`src/rtl/neuron_pkg.sv`:
```
// Shared types and default widths for the spike-rate decoder.
// State enum and the default CNT_W, WIN_W and ISI_W constants.
package neuron_pkg;

  typedef enum logic {
    IDLE  = 1'b0,
    COUNT = 1'b1
  } state_t;

  localparam int CNT_W_DEF = 8;
  localparam int WIN_W_DEF = 10;
  localparam int ISI_W_DEF = 12;

endpackage

```
`src/rtl/sat_counter.sv`:
```
// Saturating up-counter with synchronous clear and sticky overflow flag.
// The o_* outputs are the values the counter takes on the next edge.
module sat_counter #(
  parameter int W = 8
) (
  input  logic         clk,
  input  logic         rst,
  input  logic         i_clr,
  input  logic         i_inc,
  output logic [W-1:0] o_nxt,
  output logic         o_sat_nxt
);

  logic [W-1:0] r_cnt;
  logic         r_sat;
  logic         w_max;

  assign w_max     = &r_cnt;
  assign o_nxt     = (i_inc && !w_max) ? r_cnt + W'(1) : r_cnt;
  assign o_sat_nxt = r_sat | (i_inc & w_max);

  always_ff @(posedge clk) begin
    if (rst || i_clr) begin
      r_cnt <= '0;
      r_sat <= 1'b0;
    end else begin
      r_cnt <= o_nxt;
      r_sat <= o_sat_nxt;
    end
  end

endmodule

```
`src/rtl/spike_rate_decoder.sv`:
```
// Windowed spike-rate decoder with a valid/ready result register.
// Define SPIKE_ISI_EN to add the inter-spike-interval output isi_out.
module spike_rate_decoder
  import neuron_pkg::*;
#(
  parameter int CNT_W = CNT_W_DEF,
  parameter int WIN_W = WIN_W_DEF,
  parameter int ISI_W = ISI_W_DEF
) (
  input  logic             clk,
  input  logic             rst,
  input  logic             ena,
  input  logic             spike_in,
  input  logic [WIN_W-1:0] win_len,
  output logic             rate_valid,
  input  logic             rate_ready,
  output logic [CNT_W-1:0] rate_data,
  output logic             rate_sat,
  output logic             drop_flag
`ifdef SPIKE_ISI_EN
  ,
  output logic [ISI_W-1:0] isi_out
`endif
);

  state_t r_state;
  state_t w_state_nxt;

  logic [WIN_W-1:0] r_win_cnt;
  logic             w_cnt_en;
  logic             w_close;
  logic             w_load;
  logic             w_xfer;
  logic             w_spk_clr;
  logic             w_spk_inc;
  logic [CNT_W-1:0] w_cnt_nxt;
  logic             w_sat_nxt;

  logic             r_valid;
  logic [CNT_W-1:0] r_data;
  logic             r_sat;
  logic             r_drop;

  always_ff @(posedge clk) begin
    if (rst) begin
      r_state <= IDLE;
    end else begin
      r_state <= w_state_nxt;
    end
  end

  always_comb begin
    w_state_nxt = r_state;
    unique case (r_state)
      IDLE:  if (ena)  w_state_nxt = COUNT;
      COUNT: if (!ena) w_state_nxt = IDLE;
    endcase
  end

  assign w_cnt_en  = (r_state == COUNT) && ena;
  assign w_close   = w_cnt_en && (r_win_cnt == '0);
  assign w_load    = ((r_state == IDLE) && ena) || w_close;
  assign w_xfer    = r_valid && rate_ready;
  // Counter idles at zero outside a live window, so aborts discard it.
  assign w_spk_clr = !w_cnt_en || w_close;
  assign w_spk_inc = w_cnt_en && spike_in;

  always_ff @(posedge clk) begin
    if (rst) begin
      r_win_cnt <= '0;
    end else if (w_load) begin
      r_win_cnt <= win_len;
    end else if (w_cnt_en) begin
      r_win_cnt <= r_win_cnt - WIN_W'(1);
    end
  end

  sat_counter #(
    .W (CNT_W)
  ) u_spk_cnt (
    .clk       (clk),
    .rst       (rst),
    .i_clr     (w_spk_clr),
    .i_inc     (w_spk_inc),
    .o_nxt     (w_cnt_nxt),
    .o_sat_nxt (w_sat_nxt)
  );

  always_ff @(posedge clk) begin
    if (rst) begin
      r_valid <= 1'b0;
      r_data  <= '0;
      r_sat   <= 1'b0;
      r_drop  <= 1'b0;
    end else if (w_close && (!r_valid || w_xfer)) begin
      r_valid <= 1'b1;
      r_data  <= w_cnt_nxt;
      r_sat   <= w_sat_nxt;
    end else begin
      if (w_close) r_drop  <= 1'b1;
      if (w_xfer)  r_valid <= 1'b0;
    end
  end

  assign rate_valid = r_valid;
  assign rate_data  = r_data;
  assign rate_sat   = r_sat;
  assign drop_flag  = r_drop;

`ifdef SPIKE_ISI_EN
  logic             r_seen;
  logic [ISI_W-1:0] r_isi;
  logic [ISI_W-1:0] w_gap_nxt;
  logic             w_gap_sat;

  sat_counter #(
    .W (ISI_W)
  ) u_gap_cnt (
    .clk       (clk),
    .rst       (rst),
    .i_clr     (spike_in),
    .i_inc     (1'b1),
    .o_nxt     (w_gap_nxt),
    .o_sat_nxt (w_gap_sat)
  );

  // Gap counts cycles after a spike, so the interval is gap + 1.
  always_ff @(posedge clk) begin
    if (rst) begin
      r_seen <= 1'b0;
      r_isi  <= '0;
    end else if (spike_in) begin
      r_seen <= 1'b1;
      if (r_seen) r_isi <= w_gap_nxt;
    end
  end

  assign isi_out = r_isi;
`endif

endmodule

```
`config.mk`:
```
export PLATFORM = asap7
export DESIGN_NAME = spike_rate_decoder
export DESIGN_NICKNAME = d
export VERILOG_FILES = /design/src/rtl/neuron_pkg.sv /design/src/rtl/sat_counter.sv /design/src/rtl/spike_rate_decoder.sv
export SDC_FILE = /design/constraint.sdc
export NUM_CORES = 1
export LEC_CHECK = 0
export ABC_CLOCK_PERIOD_IN_PS = 990
export BUFFER_PORTS_ARGS = -buffer_cell BUFx2_ASAP7_75t_R
export CAP_MARGIN = 40
export CORE_MARGIN = 1
export CORE_UTILIZATION = 62
export CORNER = WC
export DETAILED_ROUTE_END_ITERATION = 6
export PLACE_DENSITY = 0.87
export SLEW_MARGIN = 20
export SYNTH_ARGS = -nofsm -noshare
export SYNTH_HDL_FRONTEND = slang
export SYNTH_SLANG_ARGS = --single-unit
```
`constraint.sdc`:
```
# times in ps, capacitances in fF
create_clock -name clk -period 990 [get_ports clk]
set_clock_uncertainty 15 [all_clocks]
set_input_delay 49.5 -clock clk [delete_from_list [all_inputs] [get_ports clk]]
set_output_delay 49.5 -clock clk [all_outputs]
set_load 2 [all_outputs]
```
==> results of run 1 <==
-- worst reg2reg max path, delay by kind of cell, from the launching register on --
family,cells,stage delay (ps)
and+or+nand+nor,3,188
DFF,1,151
buffers and inverters,1,82
AOI/OAI and AO/OA,1,41
-- what timing repair did --
item	in CTS	in global routing
hold buffers	1	0
hold endpoints to repair	1	0
gates resized for setup	0	0
-- sequential cells by signal, indices dropped and copies added, names as in the netlist --
register and count:
rate_valid 1, r_state 1, rate_sat 1, r_win_cnt 10, rate_data 8, u_spk_cnt.r_sat 1, drop_flag 1, u_spk_cnt.r_cnt 8
-- layout make-up --
cell class              instances  share of cell area, %
well taps                      46                   4.93
multi-input cells             124                   47.2
flip-flops and latches         31                   33.2
repair buffers                 26                   6.97
inverters                      31                   5.04
clock buffers                   8                   2.63
-- cells in the mapped netlist, drive strengths merged --
| cell | instances |
|---|---|
| AND2 | 10 |
| AND3 | 24 |
| AND4 | 3 |
| AND5 | 2 |
| AO21 | 17 |
| AO22 | 2 |
| AO221 | 1 |
| AO31 | 1 |
| AO32 | 5 |
| AOI21 | 3 |
| AOI211 | 1 |
| AOI221 | 1 |
| BUF | 19 |
| DFFHQN | 31 |
| INV | 31 |
| NAND2 | 8 |
| NAND3 | 1 |
| NOR2 | 8 |
| NOR3 | 1 |
| OA21 | 6 |
| OA211 | 6 |
| OAI21 | 8 |
| OAI22 | 1 |
| OR2 | 3 |
| OR3 | 4 |
| OR4 | 5 |
| OR5 | 1 |
| XNOR2 | 2 |
-- worst max path at each step --
stage	slack, ps	endpoint
6_report	492	rate_data[4]
5_1_grt	480	rate_data[4]
4_1_cts	496	rate_data[4]
3_5_place_dp	503	rate_data[4]
3_3_place_gp	518	rate_data[5]
2_1_floorplan	559	rate_data[4]
-- stage by stage --
step | cell area [µm²] | hold WS (ps) | power [W] | std cells | setup slack [ps]
floorplan | 24.7 | 51.6 | 0.0000440 | 205 | 559
global placement | 26.4 | 77.8 | 0.0000451 | 257 | 518
detailed placement | 26.4 | 77.7 | 0.0000453 | 257 | 503
CTS | 27.2 | 7.46 | 0.0000626 | 266 | 496
global route | 27.2 | 6.74 | 0.0000641 | 266 | 480
finish | 27.2 | 8.75 | 0.0000626 | 266 | 492
-- routing by layer --
metal | vias to the layer above | track usage [%] | wire [µm]
M1 | 724 | - | -
M2 | 947 | 17.1 | 151
M3 | 116 | 17.3 | 225
M4 | 23 | 2.93 | 42
M5 | 0 | 2.88 | 15
M6 | 0 | 0 | 0
M7 | - | 0 | 0
-- power by group --
part           total (W)  internal (W)  switching (W)
combinational  0.0000120    0.00000598     0.00000580
sequential     0.0000323     0.0000306     0.00000156
clock          0.0000183    0.00000883     0.00000947
-- cells by family after synthesis --
group | Yosys count
AND/OR/NAND/NOR | 70
XOR/XNOR | 2
flip-flops | 31
buffers and inverters | 50
AO/OA/AOI/OAI | 52
==> results.py, run 1 <==
metrics = {
    "critical_path": {
        "reg2reg_from": "r_state",
        "path_delay_family": "simple AND/OR/NAND/NOR gates",
        "crit_slowest_cell": "DFFHQNx1_ASAP7_75t_R",
        "crit_path_max_fanout": 13,
        "critPathKind": "flop to flop",
        "crit_cells": 5,
        "r2r.worst_path.cells": 5,
        "cp_capture_type": "flop",
        "worstPathArrival_ps": 537,
        "timing.critical_path.slowest_cell_delay_ps": 151,
        "crit_start": "r_state",
        "critPathRequiredTime_ps": 1029,
        "critical_path_cell_sequence": "INVx1 > AND4x1 > AND3x1 > AND2x2 > AO32x1",
        "timing.critical_path.from_type": "flop",
        "cp.buffers_inverters": 1,
        "regToRegSetupSlack_ps": 492,
        "crit-reg2reg-capture": "rate_data[4]",
    },
    "clocking": {
        "cts.root.buffer_cell": "BUFx2_ASAP7_75t_R",
        "clkSlewWorstSetupHoldPaths_ps": 43,
        "ctsLongestPathBuffers": 2,
        "cts_tree": "built",
        "tritoncts_buffers": 5,
        "tritoncts_num_sinks": 31,
        "h-tree-depth": 2,
        "latest_clock_arrival_within_the_worst_skew_pair_ps": 75,
        "post_cts_setup_buffer_count": 0,
    },
    "synth": {
        "post_synth_xor_area_fraction_pct": 1.30,
        "yosysTopAreaCell": "DFFHQNx1_ASAP7_75t_R",
        "synth_comb_area_leader": "simple AND/OR/NAND/NOR gates",
        "syn_inst": 205,
        "ys_seq_area_share_pct": 36.6,
        "synthAdderAreaFrac_pct": 0,
        "synth.top_cells.by_area": "DFFHQNx1_ASAP7_75t_R, AND3x1_ASAP7_75t_R, AO21x1_ASAP7_75t_R",
        "synth_area_per_cell_um2": 0.121,
        "synthDistinctLibCells": 34,
        "synth_compound_area_share_pct": 23.6,
        "synth_warnings": 1,
        "simple_gate_fraction_of_synth_area_pct": 27.0,
        "syn-num-nets": 220,
        "synth_top_cell_area_share_pct": 36.6,
        "netlist_area_um2": 24.7,
        "postSynthRegisterBits": 31,
    },
    "cells_and_area": {
        "layout.core_utilization_pct": 69.9,
        "fillCellCount": 196,
        "ff_latch_area_um2": 9.04,
        "layout.cells.most_common": "BUFx2_ASAP7_75t_R",
        "insertedDiodeCount": 0,
        "most-common-layout-cells": "BUFx2_ASAP7_75t_R, DFFHQNx1_ASAP7_75t_R, INVx1_ASAP7_75t_R",
        "area.growth.synth_to_final_pct": 10.0,
        "drive_gt1_share_pct": 29.5,
        "multiInputGateArea_um2": 12.8,
        "design.final.nets": 234,
    },
    "global_route": {
        "total_routing_resource_utilization_after_global_routing_pct": 8.27,
        "grt_pass1_wl_um": 731,
        "grt_overflow_total": 0,
        "grt_pass1_vias": 1716,
        "grt_max_degree": 25,
    },
    "sta": {
        "rsz0062_at_grt": "false",
        "timing.final.setup_violations": 0,
        "max_freq_mhz": 2010,
        "slew-limit-headroom_pct": 41.7,
        "report.final.slew_viol_count": 0,
        "layout_worst_path_cycle_share_pct": 50.3,
        "number_of_endpoints_with_negative_hold_slack_in_the_final_report": 0,
        "fin_setup_tns_ps": 0,
        "timing_worst_slew_pin_value_ps": 187,
        "final.min_clock_period_ps": 498,
    },
    "power_and_ir_drop": {
        "maximum_vdd_drop_mv": 0.827,
        "power.density_cell_area_nw_per_um2": 2300,
        "cellLeakagePower_nw": 321,
    },
    "route": {
        "vias_per_cell": 6.80,
        "routed_wire_length_um": 435,
        "drtAntennaViolNets": 0,
        "routed_wl_per_cell_um": 1.64,
        "drt-pass1-iter-count": 2,
        "detailroute.via_count": 1810,
        "drtIter0Drc": 23,
        "number_of_remaining_drc_errors": 0,
    },
    "placement": {
        "quantity_of_i_o_buffers_inserted_on_ports": 25,
        "dpl_wire_length_um": 330,
        "gp_congestion": 0.485,
    },
    "floorplan": {
        "die_height_um": 8.32,
        "ios": 26,
        "core_area_um2": 38.9,
        "rows": 23,
        "chipWidth_um": 8.32,
        "initial_core_utilization_pct": 63.6,
        "dieArea_um2": 69.1,
    },
    "worst_hold_path": {
        "worst_hold_startpoint": "rst",
        "hold-path-endpoint": "rate_data[7]",
        "hold_depth": 3,
        "worstHoldPathType": "input port to flop",
    },
    "run_status": {
        "outcome": "finished, final reports clean",
    },
    "job": {
        "timing.max_cap.violations": 0,
    },
}
Note: power is estimated with default switching activity, not from simulation.
==> run 2, diff against run 1 <==
Settings changed: ABC_CLOCK_PERIOD_IN_PS 990 to 480, CORE_UTILIZATION 62 to 57, PLACE_DENSITY 0.87 to 0.81.
Clock period 990 ps to 480 ps, I/O delays scaled along.
==> run 2 against run 1 <==
Against the previous run: critical path depth is the same; utilization shrank 2.3 points; clock-buffer cell count shrank 1; routed wire length shrank 1.8%; sequential power grew 100%; non-clock buffer count grew 18; flip-flop and latch count is the same; clock power grew 120%; global-route usage shrank 0.92 points; highest routed layer unchanged.
==> results.py, run 2 (synthesis gave the netlist of run 1 again) <==
metrics = {
    "run_status": {
        "outcome": "finished, final reports clean",
    },
    "cells_and_area": {
        "insertedDiodeCount": 0,
        "ff_latch_area_um2": 9.04,
        "final-instance-count-excl-fill": 286,
        "multiInputGateArea_um2": 12.8,
        "stdcell_area_um2": 28.6,
        "layout.cells.most_common": "BUFx2_ASAP7_75t_R",
        "drive_gt1_share_pct": 34.9,
        "most-common-layout-cells": "BUFx2_ASAP7_75t_R, DFFHQNx1_ASAP7_75t_R, INVx1_ASAP7_75t_R",
        "largest_register_ff_count": 10,
        "max_flop_register": "r_win_cnt",
        "design.final.nets": 252,
        "fillCellCount": 231,
        "area.growth.synth_to_final_pct": 15.7,
    },
    "global_route": {
        "grt_overflow_total": 0,
        "total_routing_resource_utilization_after_global_routing_pct": 7.34,
        "grt_use_m2_pct": 15.3,
        "grt_pass1_vias": 1691,
        "grt_max_degree": 19,
        "grtUsagem4_pct": 3.07,
        "use_m3_pct": 14.9,
        "grt_pass1_wl_um": 702,
        "grt-busiest-layer": "M2",
    },
    "floorplan": {
        "chipWidth_um": 8.59,
        "rows": 24,
        "initial_core_utilization_pct": 58.4,
        "die_height_um": 8.59,
        "ios": 26,
        "dieArea_um2": 73.7,
        "core_area_um2": 42.3,
    },
    "clocking": {
        "post_cts_setup_buffer_count": 0,
        "tritoncts_buffers": 5,
        "cts.root.buffer_cell": "BUFx2_ASAP7_75t_R",
        "cts_tree": "built",
        "hold_buffers": 9,
        "clkSlewWorstSetupHoldPaths_ps": 47,
        "tritoncts_num_sinks": 31,
        "cts_repair_resize_count": 0,
        "latest_clock_arrival_within_the_worst_skew_pair_ps": 79,
        "ctsLongestPathBuffers": 2,
        "h-tree-depth": 2,
    },
    "worst_hold_path": {
        "worstHoldPathType": "input port to flop",
        "worst_hold_startpoint": "win_len[2]",
    },
    "route": {
        "m3RoutedLength_um": 213,
        "detailroute.via_count": 1826,
        "drt-pass1-iter-count": 4,
        "routed_wire_length_um": 427,
        "routed_wl_per_cell_um": 1.49,
        "drtAntennaViolNets": 0,
        "number_of_remaining_drc_errors": 0,
        "routed_wl_m4_um": 31,
        "drtIter0Drc": 50,
        "vias_per_cell": 6.38,
        "wl_m2_um": 167,
    },
    "sta": {
        "rsz0062_at_grt": "false",
        "timing.hold.ws_ps": 6.33,
        "timing_worst_slew_pin_value_ps": 123,
        "fin_setup_tns_ps": 0,
        "number_of_endpoints_with_negative_hold_slack_in_the_final_report": 0,
        "report.final.slew_viol_count": 0,
        "max_freq_mhz": 2300,
        "layout_worst_path_cycle_share_pct": 90.5,
        "timing.final.setup_violations": 0,
        "slew-limit-headroom_pct": 61.4,
        "final.min_clock_period_ps": 434,
    },
    "placement": {
        "dpl_cell_area_um2": 27.1,
        "dpl_wire_length_um": 314,
        "quantity_of_i_o_buffers_inserted_on_ports": 25,
        "gp_congestion": 0.484,
        "post-place-cells": 267,
    },
    "power_and_ir_drop": {
        "maximum_vdd_drop_mv": 1.03,
        "cellLeakagePower_nw": 342,
        "report.power.total_w": 0.000133,
        "power.density_cell_area_nw_per_um2": 4640,
    },
    "critical_path": {
        "worstPathArrival_ps": 498,
        "reg2reg_from": "u_spk_cnt.r_cnt[1]",
        "crit_path_max_fanout": 7,
        "timing.critical_path.from_type": "flop",
        "critPathRequiredTime_ps": 544,
        "critPathKind": "flop to flop",
        "cp_capture_type": "flop",
        "crit_start": "u_spk_cnt.r_cnt[1]",
    },
    "job": {
        "timing.max_cap.violations": 0,
    },
}
[run 2: cell types whose count changed in the layout (fill, tap and decap cells not counted)]
cell | previous run | this run
INVx3_ASAP7_75t_R | 0 | 1
BUFx4f_ASAP7_75t_R | 0 | 1
BUFx2_ASAP7_75t_R | 33 | 49
[run 2: worst paths after layout]
kind	end	slack, ps	cells after the start
setup / recovery	rate_data[6]	46	5
hold / removal	r_win_cnt[2]	6	4
setup reg to reg	rate_data[6]	46	5
hold reg to reg	u_spk_cnt.r_sat	84	2
[run 2: worst max-delay path, cell delays in order (launching register included)]
cell	delay, ps
DFFHQNx1_ASAP7_75t_R	102
OR4x1_ASAP7_75t_R	74
OR4x1_ASAP7_75t_R	96
OR5x1_ASAP7_75t_R	80
OA21x2_ASAP7_75t_R	31
AO21x2_ASAP7_75t_R	37
[run 2: final cells by class]
cell class / instances / area share, %
clock buffers: 7 / 2.39
clock inverters: 1 / 0.255
inverters: 31 / 4.79
multi-input cells: 124 / 44.9
flip-flops and latches: 31 / 31.6
well taps: 48 / 4.89
repair buffers: 44 / 11.2
[run 2: through the flow]
| step | util, % | setup slack, ps |
|---|---|---|
| 2_1_floorplan | - | 49.0 |
| 6_report | 67.6 | 45.6 |
| 4_1_cts | 67.3 | 46.6 |
| 5_1_grt | 67.6 | 35.9 |
| 3_3_place_gp | 63.9 | 55.5 |
| 3_5_place_dp | 63.9 | 51.8 |
[run 2: report_power, final]
part           internal (W)  switching [W]  total (W)
clock network     0.0000188      0.0000215  0.0000403
registers         0.0000631     0.00000276  0.0000660
logic             0.0000136      0.0000126  0.0000265
[run 2: layer usage]
metal	share of wire (%)	vias to the layer above
M7	0	-
M6	0	0
M3	50	75
M2	39	971
M1	-	760
M4	7.3	20
M5	3.3	0
==> run 3, diff against run 2 <==
Settings changed: CELL_PAD_IN_SITES_DETAIL_PLACEMENT set to 1, CELL_PAD_IN_SITES_GLOBAL_PLACEMENT set to 2, CORE_UTILIZATION 57 to 35, PLACE_DENSITY 0.81 to 0.79.
==> run 3 against run 2 <==
Against the previous run: final cell count grew 3.5%; critical endpoint unchanged; critical path type unchanged; sequential power about the same; worst setup slack better by 2.7 ps; largest cell class unchanged; first-iteration DRC count down 44%.
==> results.py, run 3 (synthesis gave the netlist of run 1 again) <==
metrics = {
    "run_status": {
        "outcome": "finished, final reports clean",
    },
    "sta": {
        "rsz0062_at_grt": "false",
        "slew-limit-headroom_pct": 60.1,
        "layout_worst_path_cycle_share_pct": 89.9,
        "final.min_clock_period_ps": 432,
        "number_of_endpoints_with_negative_hold_slack_in_the_final_report": 0,
        "max_freq_mhz": 2320,
        "fin_setup_tns_ps": 0,
        "report.final.slew_viol_count": 0,
        "timing.final.setup_violations": 0,
        "timing_worst_slew_pin_value_ps": 128,
    },
    "critical_path": {
        "critPathRequiredTime_ps": 546,
        "crit-reg2reg-capture": "rate_data[6]",
        "reg2reg_from": "u_spk_cnt.r_cnt[1]",
        "r2r.worst_path.cells": 5,
        "worstPathArrival_ps": 498,
        "crit_cells": 5,
        "cp_capture_type": "flop",
        "timing.critical_path.slowest_cell_delay_ps": 102,
        "critical_path_cell_sequence": "OR4x1 > OR4x1 > OR5x1 > OA21x2 > AO21x2",
        "cp.buffers_inverters": 0,
        "critical_path.most_common_cell": "OR4x1_ASAP7_75t_R",
        "critPathKind": "flop to flop",
        "regToRegSetupSlack_ps": 48,
        "path_delay_family": "simple AND/OR/NAND/NOR gates",
        "timing.critical_path.from_type": "flop",
        "crit_slowest_cell": "DFFHQNx1_ASAP7_75t_R",
        "crit_path_max_fanout": 7,
    },
    "placement": {
        "dpl_wire_length_um": 360,
        "gp_congestion": 0.556,
        "quantity_of_i_o_buffers_inserted_on_ports": 25,
        "post-place-cells": 279,
    },
    "power_and_ir_drop": {
        "maximum_vdd_drop_mv": 0.980,
        "power.density_cell_area_nw_per_um2": 4540,
        "cellLeakagePower_nw": 340,
    },
    "route": {
        "drtIter0Drc": 28,
        "drt-pass1-iter-count": 3,
        "vias_per_cell": 5.90,
        "routed_wl_per_cell_um": 1.59,
        "detailroute.via_count": 1746,
        "routed_wire_length_um": 471,
        "number_of_remaining_drc_errors": 0,
        "drtAntennaViolNets": 0,
    },
    "clocking": {
        "cts_tree": "built",
        "latest_clock_arrival_within_the_worst_skew_pair_ps": 76,
        "cts.root.buffer_cell": "BUFx2_ASAP7_75t_R",
        "tritoncts_buffers": 5,
        "tritoncts_num_sinks": 31,
        "h-tree-depth": 2,
        "clkSlewWorstSetupHoldPaths_ps": 48,
        "ctsLongestPathBuffers": 2,
    },
    "floorplan": {
        "dieArea_um2": 108,
        "die_height_um": 10.4,
        "initial_core_utilization_pct": 36.5,
        "core_area_um2": 67.8,
        "ios": 26,
        "chipWidth_um": 10.4,
        "rows": 30,
    },
    "global_route": {
        "total_routing_resource_utilization_after_global_routing_pct": 5.67,
        "grt_use_m2_pct": 12.6,
        "grtUsagem4_pct": 2.51,
        "grt_overflow_total": 0,
        "grt_max_degree": 19,
        "grt_pass1_wl_um": 791,
        "use_m3_pct": 10.7,
        "grt_pass1_vias": 1784,
        "grt-busiest-layer": "M2",
    },
    "job": {
        "timing.max_cap.violations": 0,
    },
    "cells_and_area": {
        "largest_register_ff_count": 10,
        "max_flop_register": "r_win_cnt",
        "insertedDiodeCount": 0,
        "drive_gt1_share_pct": 34.3,
        "area.growth.synth_to_final_pct": 16.6,
        "final-instance-count-excl-fill": 296,
        "design.final.nets": 251,
        "most-common-layout-cells": "BUFx2_ASAP7_75t_R, DFFHQNx1_ASAP7_75t_R, INVx1_ASAP7_75t_R",
        "layout.cells.most_common": "BUFx2_ASAP7_75t_R",
    },
    "worst_hold_path": {
        "worst_hold_startpoint": "rate_ready",
        "hold_depth": 4,
        "hold-path-endpoint": "rate_valid",
        "worstHoldPathType": "input port to flop",
    },
}
-- run 3: cell type report --
cell class	instances	area (µm²)
Timing Repair Buffer	43	3.13
Inverter	31	1.37
Fill cell	460	39.0
Multi-Input combinational cell	124	12.8
Clock buffer	7	0.685
Sequential cell	31	9.04
Tap cell	60	1.75
-- run 3: how the worst max path moves through the flow --
stage | to | slack (ps) | start
final | rate_data[6] | 48 | u_spk_cnt.r_cnt[1]
after floorplan | rate_data[4] | 49 | r_win_cnt[0]
after detailed placement | rate_data[6] | 49 | u_spk_cnt.r_cnt[1]
after global placement | rate_data[6] | 54 | u_spk_cnt.r_cnt[1]
after global routing | r_win_cnt[7] | 31 | r_win_cnt[3]
after CTS | r_win_cnt[7] | 48 | r_win_cnt[3]
-- run 3: worst min-delay path, cell delays in order --
cell,delay (ps)
BUFx2_ASAP7_75t_R,19
OR2x2_ASAP7_75t_R,26
INVx1_ASAP7_75t_R,16
OA21x2_ASAP7_75t_R,36
-- run 3: layer usage --
| layer | up-vias | routed length (µm) |
|---|---|---|
| M1 | 757 | - |
| M2 | 926 | 213 |
| M3 | 43 | 216 |
| M4 | 20 | 24 |
| M5 | 0 | 16 |
| M6 | 0 | 0 |
| M7 | - | 0 |
-- run 3: metrics by stage --
step | area [µm²] | util, % | hold slack, ps | setup slack (ps) | power, W
detailed placement | 27.4 | 40.4 | 52.6 | 49.1 | 0.0000940
global placement | 27.4 | 40.4 | 52.9 | 54.1 | 0.0000940
finish | 28.8 | 42.5 | 4.44 | 48.3 | 0.000131
floorplan | 24.7 | - | 26.1 | 49.0 | 0.0000904
global route | 28.8 | 42.5 | 0.397 | 31.3 | 0.000135
CTS | 28.6 | 42.2 | 1.24 | 48.3 | 0.000131
-- run 3: what timing repair did --
action,CTS,global route
resized for setup,0,0
endpoints found under the hold margin,8,3
setup buffers,0,0
hold buffers,7,3
-- run 3: where the power goes --
part	total (W)	switching [W]	internal [W]
sequential	0.0000659	0.00000264	0.0000631
clock	0.0000383	0.0000202	0.0000181
combinational	0.0000265	0.0000128	0.0000135
